===== src/rtl/mesi.sv =====
// Per-line MESI coherence controller: maps a processor request or snooped bus message to next state, bus message and memory message.
// Latency: one cycle; all outputs are registered from inputs sampled at the rising edge.
// Backpressure: none; the block recomputes every cycle with no enable and no internal sequencing.
module mesi (
  input  logic       clock,
  input  logic       clear,
  input  logic [3:0] op,
  input  logic [1:0] bus_msg_in,
  input  logic [1:0] cur_state,
  output logic [1:0] bus_msg_out,
  output logic [1:0] mem_msg_out,
  output logic [1:0] next_state
);

  typedef enum logic [1:0] {
    ST_I = 2'b00,
    ST_S = 2'b01,
    ST_E = 2'b10,
    ST_M = 2'b11
  } state_e;

  typedef enum logic [1:0] {
    BUS_NONE  = 2'b00,
    BUS_RDMISS = 2'b01,
    BUS_WRMISS = 2'b10,
    BUS_INVAL = 2'b11
  } bus_e;

  typedef enum logic [1:0] {
    MEM_NONE  = 2'b00,
    MEM_FLUSH = 2'b01,
    MEM_WBACK = 2'b10
  } mem_e;

  logic       mode;
  logic [1:0] action;
  logic       shared;
  state_e     cur;

  state_e     next_state_d, next_state_q;
  bus_e       bus_msg_d,    bus_msg_q;
  mem_e       mem_msg_d,    mem_msg_q;

  assign mode   = op[3];
  assign action = op[2:1];
  assign shared = op[0];
  assign cur    = state_e'(cur_state);

  // Decode the transition table for the current request or snooped message.
  always_comb begin
    next_state_d = cur;
    bus_msg_d    = BUS_NONE;
    mem_msg_d    = MEM_NONE;

    if (mode) begin
      // Processor request; the snooped bus message is irrelevant here.
      unique case (action)
        2'b00: begin  // read miss: evict a dirty victim before refilling
          next_state_d = shared ? ST_S : ST_E;
          bus_msg_d    = BUS_RDMISS;
          mem_msg_d    = (cur == ST_M) ? MEM_WBACK : MEM_NONE;
        end
        2'b01: begin  // read hit: line keeps its state; a hit on I stays I
          next_state_d = cur;
        end
        2'b10: begin  // write miss
          next_state_d = ST_M;
          bus_msg_d    = BUS_WRMISS;
          mem_msg_d    = (cur == ST_M) ? MEM_WBACK : MEM_NONE;
        end
        default: begin  // write hit
          next_state_d = ST_M;
          unique case (cur)
            ST_S:    bus_msg_d = BUS_INVAL;   // other copies must be dropped
            ST_I:    bus_msg_d = BUS_WRMISS;  // not really a hit, treat as miss
            default: bus_msg_d = BUS_NONE;    // E/M already own the line
          endcase
        end
      endcase
    end else begin
      // Snoop: respond to another cache's bus traffic; never broadcast.
      unique case (bus_e'(bus_msg_in))
        BUS_NONE: begin
          next_state_d = cur;
        end
        BUS_RDMISS: begin  // remote reader: any valid copy supplies data, drops to S
          next_state_d = (cur == ST_I) ? ST_I : ST_S;
          mem_msg_d    = (cur == ST_I) ? MEM_NONE : MEM_FLUSH;
        end
        BUS_WRMISS: begin  // remote writer: only a dirty copy must supply data
          next_state_d = ST_I;
          mem_msg_d    = (cur == ST_M) ? MEM_FLUSH : MEM_NONE;
        end
        default: begin     // invalidate
          next_state_d = ST_I;
        end
      endcase
    end
  end

  // Register the outputs; clear wins over any request in the same cycle.
  always_ff @(posedge clock) begin
    if (clear) begin
      next_state_q <= ST_I;
      bus_msg_q    <= BUS_NONE;
      mem_msg_q    <= MEM_NONE;
    end else begin
      next_state_q <= next_state_d;
      bus_msg_q    <= bus_msg_d;
      mem_msg_q    <= mem_msg_d;
    end
  end

  assign next_state  = next_state_q;
  assign bus_msg_out = bus_msg_q;
  assign mem_msg_out = mem_msg_q;

endmodule


===== config.mk =====
export PLATFORM = asap7
export DESIGN_NAME = mesi
export DESIGN_NICKNAME = d
export VERILOG_FILES = /design/src/rtl/mesi.sv
export SDC_FILE = /design/constraint.sdc
export NUM_CORES = 1
export LEC_CHECK = 0
export BUFFER_PORTS_ARGS = -buffer_cell BUFx4_ASAP7_75t_R
export CELL_PAD_IN_SITES_DETAIL_PLACEMENT = 1
export CELL_PAD_IN_SITES_GLOBAL_PLACEMENT = 2
export CORE_MARGIN = 1.2
export CORE_UTILIZATION = 24
export CORNER = TC
export DETAILED_ROUTE_END_ITERATION = 10
export PLACE_DENSITY = 0.72
export SLEW_MARGIN = 15
export SYNTH_ARGS = -nofsm -noshare
export SYNTH_HDL_FRONTEND = slang
export SYNTH_SLANG_ARGS = --single-unit

===== constraint.sdc =====
# times in ps, capacitances in fF
create_clock -name clock -period 100 [get_ports clock]
set_input_delay 5 -clock clock [delete_from_list [all_inputs] [get_ports clock]]
set_output_delay 5 -clock clock [all_outputs]
set_load 2 [all_outputs]

Yosys cells after proc, flatten, opt, wreduce, memory -nomap -nowiden
Cells that the tools add are included.
- register bits after elaboration: 6
- input bits: 10
- output and inout bits: 6
- word-level logic and storage cells: 27
- equal/unequal tests: 6
- mux-type cells: 12
- bitwise logic cells: 1
- reduce and logical (&&, ||, !) cells: 5
- operators by type and width (cell ; number):
    $pmux W2 S2 ; 3
    $mux W2 ; 5
    $eq A2 B1 Y1 const B ; 3
    $eq A2 B2 Y1 const B ; 3
    $logic_not A2 Y1 ; 3
    $pmux W2 S3 ; 1
    $reduce_or A2 Y1 ; 2
    $mux W1 ; 2
    $pmux W1 S2 ; 1
    $not A1 Y1 ; 1

Depth between registers and ports, before layout
Gate-level depths: netlist of the first run.
- depth in word-level cells: 4
- depth in mapped cells: 4
- gate-level depth less buffers: 4

Worst setup path before layout of the first run
No wires, ideal clock.
- path kind: input-to-reg
- start point: in bus_msg_in[1]
- end point: reg next_state_q[1] (netlist: next_state[1])
- library setup time: 20.1 ps
- arrival time: 76.9 ps
- data required time: 79.9 ps
- slack: 3.0 ps
- cell stages on the path: 4
- path buffers: 0
- path through: INVx1 AND2x2 AO21x1 OA211x2
- word-level cells in the longest chain between the ends: 3
- elaborated cells on any way between the ends: 4
- classes of those cells: 1 x eq/ne; 2 x mux; 1 x reduce/logical
- RTL lines (element ; line ; text):
    start: declaration ; 8 ; input logic [1:0] bus_msg_in,
    $eq A2 B1 Y1 / $logic_not A2 Y1 (equally long branches) ; 82 ; unique case (bus_e'(bus_msg_in))
    $pmux W2 S2 (*) ; 82 ;
    $mux W2 (*) ; 55 ; if (mode) begin
    end signal: assignment ; 108 ; next_state_q <= next_state_d;
    end: declaration ; 40 ; state_e next_state_d, next_state_q;
Mark *: on every way between the ends. The rest lies on a longest branch, timed or not.
A chain may end at the register's enable or synchronous reset.

Final worst setup path of the first run
- start point: reg mem_msg_q[1] (netlist: mem_msg_out[1])
- end point: out mem_msg_out[1]
- RTL lines (element ; line ; text):
    start: declaration ; 42 ; mem_e mem_msg_d, mem_msg_q;
    start signal: assignment ; 110 ; mem_msg_q <= mem_msg_d;
    end: declaration ; 11 ; output logic [1:0] mem_msg_out,
No word-level cell between the ends.

==> key figures, run 1 <==
STA
  • Final WS setup: -19.96 ps
  • Fmax: 8.336 GHz
  • Final Hold Vio Count: 0
  • Final setup vio count: 6
  • Rel. slew slack: 0.9222
  • Min Tclk post-route: 120.0 ps
  • Slew Limit Fails: 0
  • Worst hold slack: 1.398 ps
  • Worst slew pin tran: 24.91 ps
  • RSZ-0062 raised after global routing: yes
  • Post-route clock period utilization: 1.200

Min path
  • Hold path depth: 2
  • Worst hold path startpoint: cur_state[0]
  • Hold crit path type: primary input to flop
  • Worst Hold End: mem_msg_out[1]

Status
  • Outcome: complete, but fails checks
  • Failing checks: setup timing

Setup path
  • Slowest stage cell on the critical path: DFFHQNx1
  • Buffers & Inverters on Critical Path: 2
  • Worst-path cell chain: INVx1 -> BUFx4f
  • CP endpoint kind: output pin
  • Worst EP required: 95 ps
  • Worst Path Arrival: 115 ps
  • CP Class: flop to output pin
  • Worst Setup Start Kind: flop
  • Slowest stage delay, CP: 47 ps
  • Cell family with most CP delay: flip-flops
  • Worst-path fanout max: 1

Yosys
  • Synth Cell Area: 4.345 µm²
  • Syn_area_per_cell: 0.1114 µm²
  • Synthesized Nets: 49
  • Synth Warn #: 1
  • Cell variety after synth: 13
  • Synthesized flop and latch total: 6
  • Syn Inst Count: 39
  • Sequential-to-total area share from yosys stat: 0.4027

Drt
  • Final wirelength: 94 µm
  • DR DRC count: 0
  • Routed Antenna Nets: 0
  • Via count of the routed design: 406
  • Iteration count of the initial detailed-routing pass: 2
  • Avg WL per Cell: 1.011 µm
  • Number of DRC markers in iteration 0: 2
  • Via density per instance: 4.366

Floorplan
  • Placeable Area: 17.06 µm²
  • Row count: 15
  • Die area: 44.28 µm²
  • Die Y: 6.654 µm
  • I/O pins: 16
  • Die Wd: 6.654 µm
  • Initial core utilization: 0.2547

GRT
  • GRT Resource Usage Total: 0.02959
  • Total gr overflow: 0
  • Vias in the first global route: 421
  • First-pass GRT wire length: 157 µm
  • Maximum number of pins on one net before global-route repair: 7

Placed design
  • Placed cells: 90
  • IO buf count: 15
  • Detailed placement HPWL: 82.10 µm
  • Gpl congestion: 0.4489
  • DP Area: 7.275 µm²
  • Pre-CTS setup slack: -26.88 ps

Final layout
  • Share of post-route cells with drive strength above 1: 0.5238
  • Commonest non-fill, non-tap cell in the layout: INVx1
  • Non-Filler Instances: 93
  • Final Cell Area: 7.582 µm²
  • Layout area overhead: 74.49%
  • Most frequent cells in the layout: INVx1 (11), BUFx4 (9)
  • Ant diodes: 0
  • Final Net Count: 75

Power
  • Leak: 6.741 nW
  • Peak VDD IR: 0.004184 V
  • Pwr Density: 23,000 mW/mm²
  • Power Total: 174.4 µW

CTS
  • CTS tree: built
  • # resized after CTS: 6
  • H-tree levels: 1
  • CTS sink count: 6
  • Post-CTS setup buffers: 0
  • Cts bufs inserted: 3
  • Clock transition at path regs: 11 ps
  • Root Driver: BUFx2
  • Clk buf depth: 2
  • Hold buffers post-CTS: 0

Run
  • Max-cap viol count: 0
==> kinds of logic after synthesis <==
kind of cell	count (synthesis)	synth area share
DFF	6	0.4027
and+or+nand+nor	10	0.2181
buffers and inverters	12	0.1309
AOI/OAI and AO/OA	11	0.2483
==> synth_stat cells <==
cell       n  share of area
INVx1     11           0.11
AO21x1     6           0.12
DFFHQNx1   6           0.40
AND2x2     2          0.040
AND4x2     2          0.054
NAND2x1    2          0.040
NOR2x1     2          0.040
OA211x2    2          0.054
OA21x2     2          0.047
AND3x1     1          0.020
AND4x1     1          0.023
AO32x1     1          0.027
INVx4      1          0.020
==> area by class of cell <==
| cell class | instances | area (µm²) |
|---|---|---|
| flip-flops and latches | 6 | 1.750 |
| multi-input cells | 21 | 2.027 |
| clock buffers | 3 | 0.2187 |
| fillers | 129 | 9.477 |
| inverters | 12 | 0.5686 |
| well taps | 30 | 0.8748 |
| repair buffers | 21 | 2.143 |
==> registers in the layout (all words and copies together) (netlist names) <==
| signal | cells |
|---|---|
| bus_msg_out | 2 |
| mem_msg_out | 2 |
| next_state | 2 |
==> per-layer routing <==
| layer | GRT usage | wire length [µm] | vias to the layer above |
|---|---|---|---|
| M1 | - | - | 175 |
| M2 | 0.05082 | 34 | 200 |
| M3 | 0.05812 | 42 | 21 |
| M4 | 0.01358 | 9 | 10 |
| M5 | 0.02395 | 8 | 0 |
| M6 | 0 | 0 | 0 |
| M7 | 0 | 0 | - |
==> through the flow <==
step	util	setup TNS, ps
after CTS	0.4444	-118.9
after detailed placement	0.4265	-128.0
final	0.4444	-116.2
after global placement	0.4265	-128.8
after global routing	0.4444	-147.6
after floorplan	-	0
==> report_power, final <==
group / switching [mW] / internal, mW / leakage [nW]
clock network: 0.0230 / 0.0303 / 0.205
registers: 0.000832 / 0.0752 / 1.34
logic: 0.0182 / 0.0267 / 5.19
total: 0.0421 / 0.132 / 6.74
==> worst max-delay path by stage <==
| stage | from | end | slack (ps) | depth (start not counted) |
|---|---|---|---|---|
| floorplan | bus_msg_in[1] | next_state[1] | 3 | 4 |
| global placement | bus_msg_in[0] | mem_msg_out[0] | -27 | 5 |
| detailed placement | bus_msg_in[1] | next_state[1] | -27 | 5 |
| CTS | next_state[0] | next_state[0] | -21 | 2 |
| global route | next_state[1] | next_state[1] | -27 | 2 |
| finish | mem_msg_out[1] | mem_msg_out[1] | -20 | 2 |
No activity file was read; power rests on OpenSTA's default activity.
==> run 2: changes to the inputs <==
==> config.mk (replaced) <==
export PLATFORM = asap7
export DESIGN_NAME = mesi
export DESIGN_NICKNAME = d
export VERILOG_FILES = /design/src/rtl/mesi.sv
export SDC_FILE = /design/constraint.sdc
export NUM_CORES = 1
export LEC_CHECK = 0
export BUFFER_PORTS_ARGS = -buffer_cell BUFx4_ASAP7_75t_R
export CELL_PAD_IN_SITES_DETAIL_PLACEMENT = 0
export CELL_PAD_IN_SITES_GLOBAL_PLACEMENT = 1
export CORE_AREA = 1 1 5.1 5.3
export CORNER = TC
export DETAILED_ROUTE_END_ITERATION = 10
export DIE_AREA = 0 0 6.1 6.3
export PLACE_DENSITY = 0.64
export SLEW_MARGIN = 15
export SYNTH_ARGS = -nofsm -noshare
export SYNTH_HDL_FRONTEND = slang
export SYNTH_SLANG_ARGS = --single-unit
==> key figures, run 2 (synthesized netlist as in run 1, its figures left out) <==
Setup path
  • Cell family with most CP delay: flip-flops (unchanged)
  • Worst EP required: 95 ps (about the same)
  • Worst Setup Start Kind: flop (unchanged)
  • CP Class: flop to output pin (unchanged)
  • CP endpoint kind: output pin (unchanged)
  • Worst Path Arrival: 114 ps (was 115 ps)
  • Slowest stage cell on the critical path: DFFHQNx1 (unchanged)
  • Worst-path cell chain: INVx1 -> BUFx4f (unchanged)
  • Slowest stage delay, CP: 48 ps (was 47 ps)
  • Buffers & Inverters on Critical Path: 2 (unchanged)
  • Worst-path fanout max: 1 (unchanged)

Final layout
  • Share of post-route cells with drive strength above 1: 0.5385 (was 0.5238)
  • Fin util: 0.4711 (was 0.4444)
  • Ant diodes: 0 (unchanged)
  • Most frequent cells in the layout: INVx1 (11), BUFx4 (9) (unchanged)
  • Layout area overhead: 77.85% (was 74.49%)
  • Commonest non-fill, non-tap cell in the layout: INVx1 (unchanged)
  • Final Net Count: 77 (was 75)

GRT
  • Maximum number of pins on one net before global-route repair: 7 (unchanged)
  • GRT Resource Usage Total: 0.03099 (was 0.02959)
  • Vias in the first global route: 411 (was 421)
  • Total gr overflow: 0 (unchanged)
  • First-pass GRT wire length: 143 µm (was 157 µm)

STA
  • RSZ-0062 raised after global routing: yes (unchanged)
  • Worst slew pin tran: 24.00 ps (was 24.91 ps)
  • Fmax: 8.432 GHz (was 8.336 GHz)
  • Slew Limit Fails: 0 (unchanged)
  • Final WS setup: -18.60 ps (was -19.96 ps)
  • Post-route clock period utilization: 1.186 (was 1.200)
  • Final setup vio count: 6 (unchanged)
  • Final Hold Vio Count: 0 (unchanged)
  • Rel. slew slack: 0.9250 (was 0.9222)
  • Min Tclk post-route: 118.6 ps (was 120.0 ps)

Drt
  • Routed Antenna Nets: 0 (unchanged)
  • Final wirelength: 79 µm (was 94 µm)
  • Number of DRC markers in iteration 0: 0 (was 2)
  • Via density per instance: 4.021 (was 4.366)
  • Avg WL per Cell: 0.8316 µm (was 1.011 µm)
  • Via count of the routed design: 382 (was 406)
  • DR DRC count: 0 (unchanged)
  • Iteration count of the initial detailed-routing pass: 1 (was 2)

CTS
  • CTS tree: built (unchanged)
  • Cts bufs inserted: 3 (unchanged)
  • Post-CTS setup buffers: 0 (unchanged)
  • Clk buf depth: 2 (unchanged)
  • Root Driver: BUFx2 (unchanged)
  • Clock transition at path regs: 11 ps (about the same)
  • CTS sink count: 6 (unchanged)
  • H-tree levels: 1 (unchanged)

Min path
  • Hold crit path type: primary input to flop (unchanged)

Power
  • Peak VDD IR: 0.004881 V (was 0.004184 V)
  • Leak: 6.934 nW (was 6.741 nW)
  • Pwr Density: 22,600 mW/mm² (was 23,000 mW/mm²)
  • Power Total: 174.6 µW (was 174.4 µW)

Status
  • Failing checks: setup timing (unchanged)
  • Outcome: complete, but fails checks (unchanged)

Floorplan
  • Initial core utilization: 0.2649 (was 0.2547)
  • Die area: 38.43 µm² (was 44.28 µm²)
  • I/O pins: 16 (unchanged)
  • Row count: 15 (unchanged)
  • Die Wd: 6.100 µm (was 6.654 µm)
  • Die Y: 6.300 µm (was 6.654 µm)
  • Placeable Area: 16.40 µm² (was 17.06 µm²)

Placed design
  • Gpl congestion: 0.4692 (was 0.4489)
  • Detailed placement HPWL: 69.80 µm (was 82.10 µm)
  • IO buf count: 15 (unchanged)

Run
  • Max-cap viol count: 0 (unchanged)
run 2: worst min-delay path: cells and delay by family:
kind / cells / cell delay [ps]
compound gates: 1 / 17
buf+inv: 1 / 21
simple gates: 1 / 13
run 2: repair_timing:
action / CTS / global route
gates resized for setup: 6 / 0
hold buffers: 0 / 2
hold endpoints to repair: 0 / 1
setup endpoints to repair: 6 / 6
run 2: layout make-up:
class                      instances  area [µm²]
clock buffer                       3      0.2187
fill                              93       8.675
inverter                          12      0.5686
multi-input combinational         21       2.027
sequential                         6       1.750
tap                               30      0.8748
timing repair buffer              23       2.289
run 2: per-layer routing:
metal,wire length (µm),global-route usage
M2,27,0.05339
M3,29,0.04394
M4,14,0.03326
M5,7,0.02829
M6,0,0
M7,0,0
run 2: power breakdown:
group / switching [mW] / internal, mW / leakage (nW)
Sequential: 0.000795 / 0.0753 / 1.34
Clock: 0.0226 / 0.0303 / 0.205
Combinational: 0.0183 / 0.0274 / 5.39
run 2: per-stage QoR:
step / cell area, µm² / instances / setup TNS [ps] / worst slack (ps) / hold slack (ps)
floorplan: 4.345 / 39 / 0 / 2.951 / 8.848
finish: 7.727 / 95 / -110.1 / -18.60 / 8.045
global route: 7.727 / 95 / -146.4 / -25.45 / 6.789
detailed placement: 7.275 / 90 / -119.3 / -23.12 / 38.69
CTS: 7.582 / 93 / -114.0 / -19.53 / 0.06455
global placement: 7.275 / 90 / -121.6 / -24.77 / 39.01
run 2: worst paths after layout:
path / end / start / depth (start not counted) / slack (ps)
worst max-delay path: next_state[1] / next_state[1] / 2 / -19
worst min-delay path: mem_msg_out[0] / op[3] / 3 / 8
==> run 3: changes to the inputs <==
--- a/config.mk
+++ b/config.mk
@@ -13,6 +13,7 @@
 export DETAILED_ROUTE_END_ITERATION = 10
 export DIE_AREA = 0 0 6.1 6.3
 export PLACE_DENSITY = 0.64
+export RECOVER_POWER = 100
 export SLEW_MARGIN = 15
 export SYNTH_ARGS = -nofsm -noshare
 export SYNTH_HDL_FRONTEND = slang
==> key figures, run 3 (synthesized netlist as in run 1, its figures left out) <==
Status
  • Outcome: complete, but fails checks (unchanged)
  • Failing checks: setup timing (unchanged)

Run
  • Max-cap viol count: 0 (unchanged)

Setup path
  • Worst Path Arrival: 114 ps (about the same)
  • Worst Setup Start Kind: flop (unchanged)
  • Slowest stage cell on the critical path: DFFHQNx1 (unchanged)
  • Worst-path cell chain: INVx1 -> BUFx4f (unchanged)
  • CP endpoint kind: output pin (unchanged)
  • Worst EP required: 95 ps (about the same)
  • CP Class: flop to output pin (unchanged)
  • Slowest stage delay, CP: 48 ps (about the same)
  • Worst-path fanout max: 1 (unchanged)

Placed design
  • Placed cells: 90 (unchanged)
  • Detailed placement HPWL: 69.80 µm (unchanged)
  • DP Area: 7.275 µm² (unchanged)
  • IO buf count: 15 (unchanged)
  • Gpl congestion: 0.4692 (unchanged)

Final layout
  • Layout area overhead: 76.84% (was 77.85%)
  • Final Cell Area: 7.684 µm² (was 7.727 µm²)
  • Share of post-route cells with drive strength above 1: 0.5231 (was 0.5385)
  • Final Net Count: 77 (unchanged)
  • Ant diodes: 0 (unchanged)
  • Non-Filler Instances: 95 (unchanged)
  • Commonest non-fill, non-tap cell in the layout: INVx1 (unchanged)
  • Most frequent cells in the layout: INVx1 (12), BUFx4 (9) (was INVx1 (11), BUFx4 (9))

Floorplan
  • Placeable Area: 16.40 µm² (unchanged)
  • I/O pins: 16 (unchanged)
  • Initial core utilization: 0.2649 (unchanged)
  • Die Y: 6.300 µm (unchanged)
  • Die Wd: 6.100 µm (unchanged)
  • Row count: 15 (unchanged)
  • Die area: 38.43 µm² (unchanged)

Power
  • Power Total: 174.0 µW (was 174.6 µW)
  • Peak VDD IR: 0.004877 V (was 0.004881 V)
  • Leak: 6.857 nW (was 6.934 nW)
  • Pwr Density: 22,650 mW/mm² (was 22,600 mW/mm²)

GRT
  • GR M4 Demand/Resource: 0.03326 (unchanged)
  • GR Layer Usage M2: 0.05339 (unchanged)
  • Vias in the first global route: 411 (unchanged)
  • Global routing usage on M3: 0.04394 (unchanged)
  • GR peak layer: M2 (unchanged)
  • GRT Resource Usage Total: 0.03099 (unchanged)
  • First-pass GRT wire length: 143 µm (unchanged)
  • Maximum number of pins on one net before global-route repair: 7 (unchanged)
  • Total gr overflow: 0 (unchanged)

STA
  • Setup TNS Final: -110.1 ps (unchanged)
  • Final WS setup: -18.60 ps (unchanged)
  • Rel. slew slack: 0.9233 (was 0.9250)
  • Worst slew pin tran: 24.56 ps (was 24.00 ps)
  • Fmax: 8.432 GHz (unchanged)
  • Slew Limit Fails: 0 (unchanged)
  • Post-route clock period utilization: 1.186 (unchanged)
  • RSZ-0062 raised after global routing: yes (unchanged)
  • Min Tclk post-route: 118.6 ps (unchanged)
  • Final setup vio count: 6 (unchanged)
  • Final Hold Vio Count: 0 (unchanged)

CTS
  • CTS sink count: 6 (unchanged)
  • Clock transition at path regs: 11 ps (about the same)
  • Cts bufs inserted: 3 (unchanged)
  • Clk buf depth: 2 (unchanged)
  • Root Driver: BUFx2 (unchanged)
  • H-tree levels: 1 (unchanged)
  • CTS tree: built (unchanged)

Drt
  • Routed Antenna Nets: 0 (unchanged)
  • Iteration count of the initial detailed-routing pass: 1 (unchanged)
  • DR DRC count: 0 (unchanged)
  • Number of DRC markers in iteration 0: 0 (unchanged)
  • Final wirelength: 79 µm (unchanged)
  • Avg WL per Cell: 0.8316 µm (unchanged)
  • Via count of the routed design: 382 (unchanged)
  • Via density per instance: 4.021 (unchanged)

Min path
  • Hold crit path type: primary input to flop (unchanged)
run 3: cell count changes in the layout (fill, tap and decap cells not counted):
cell	previous run	this run
INVx1	11	12
INVx4	1	0
run 3: what timing repair did:
item | CTS | global route
gates resized for setup | 6 | 0
endpoints found under the hold margin | 0 | 1
setup endpoints to repair | 6 | 6
setup buffers | 0 | 0
hold buffers | 0 | 2
run 3: per-stage QoR:
| step | utilization | hold slack [ps] | setup WS [ps] |
|---|---|---|---|
| finish | 0.4684 | 8.045 | -18.60 |
| global route | 0.4684 | 6.789 | -25.45 |
| CTS | 0.4622 | 0.06455 | -19.53 |
| detailed placement | 0.4436 | 38.69 | -23.12 |
| global placement | 0.4436 | 39.01 | -24.77 |
| floorplan | - | 8.848 | 2.951 |
run 3: layout make-up:
class | instances | area (µm²)
inverters | 12 | 0.5249
repair buffers | 23 | 2.289
flip-flops and latches | 6 | 1.750
well taps | 30 | 0.8748
fillers | 95 | 8.719
multi-input cells | 21 | 2.027
clock buffers | 3 | 0.2187
run 3: path summary, 6_finish.rpt:
kind	startpoint	endpoint	depth (start not counted)
max	next_state[1]	next_state[1]	2
min	op[3]	mem_msg_out[0]	3
run 3: routing by layer:
layer,wire length [µm],share of wire
M3,29,0.37
M2,27,0.34
M6,0,0
M7,0,0
M5,7,0.089
M4,14,0.18
run 3: worst max-delay path: cells and delay by family, from the launching register on:
kind	cells	cell delay, ps
buf+inv	2	30
flops	1	48
run 3: power by group:
| part | switching (mW) | internal [mW] | leakage, nW |
|---|---|---|---|
| sequential | 0.000795 | 0.0753 | 1.34 |
| clock | 0.0226 | 0.0303 | 0.205 |
| combinational | 0.0179 | 0.0272 | 5.31 |
| total | 0.0412 | 0.133 | 6.86 |
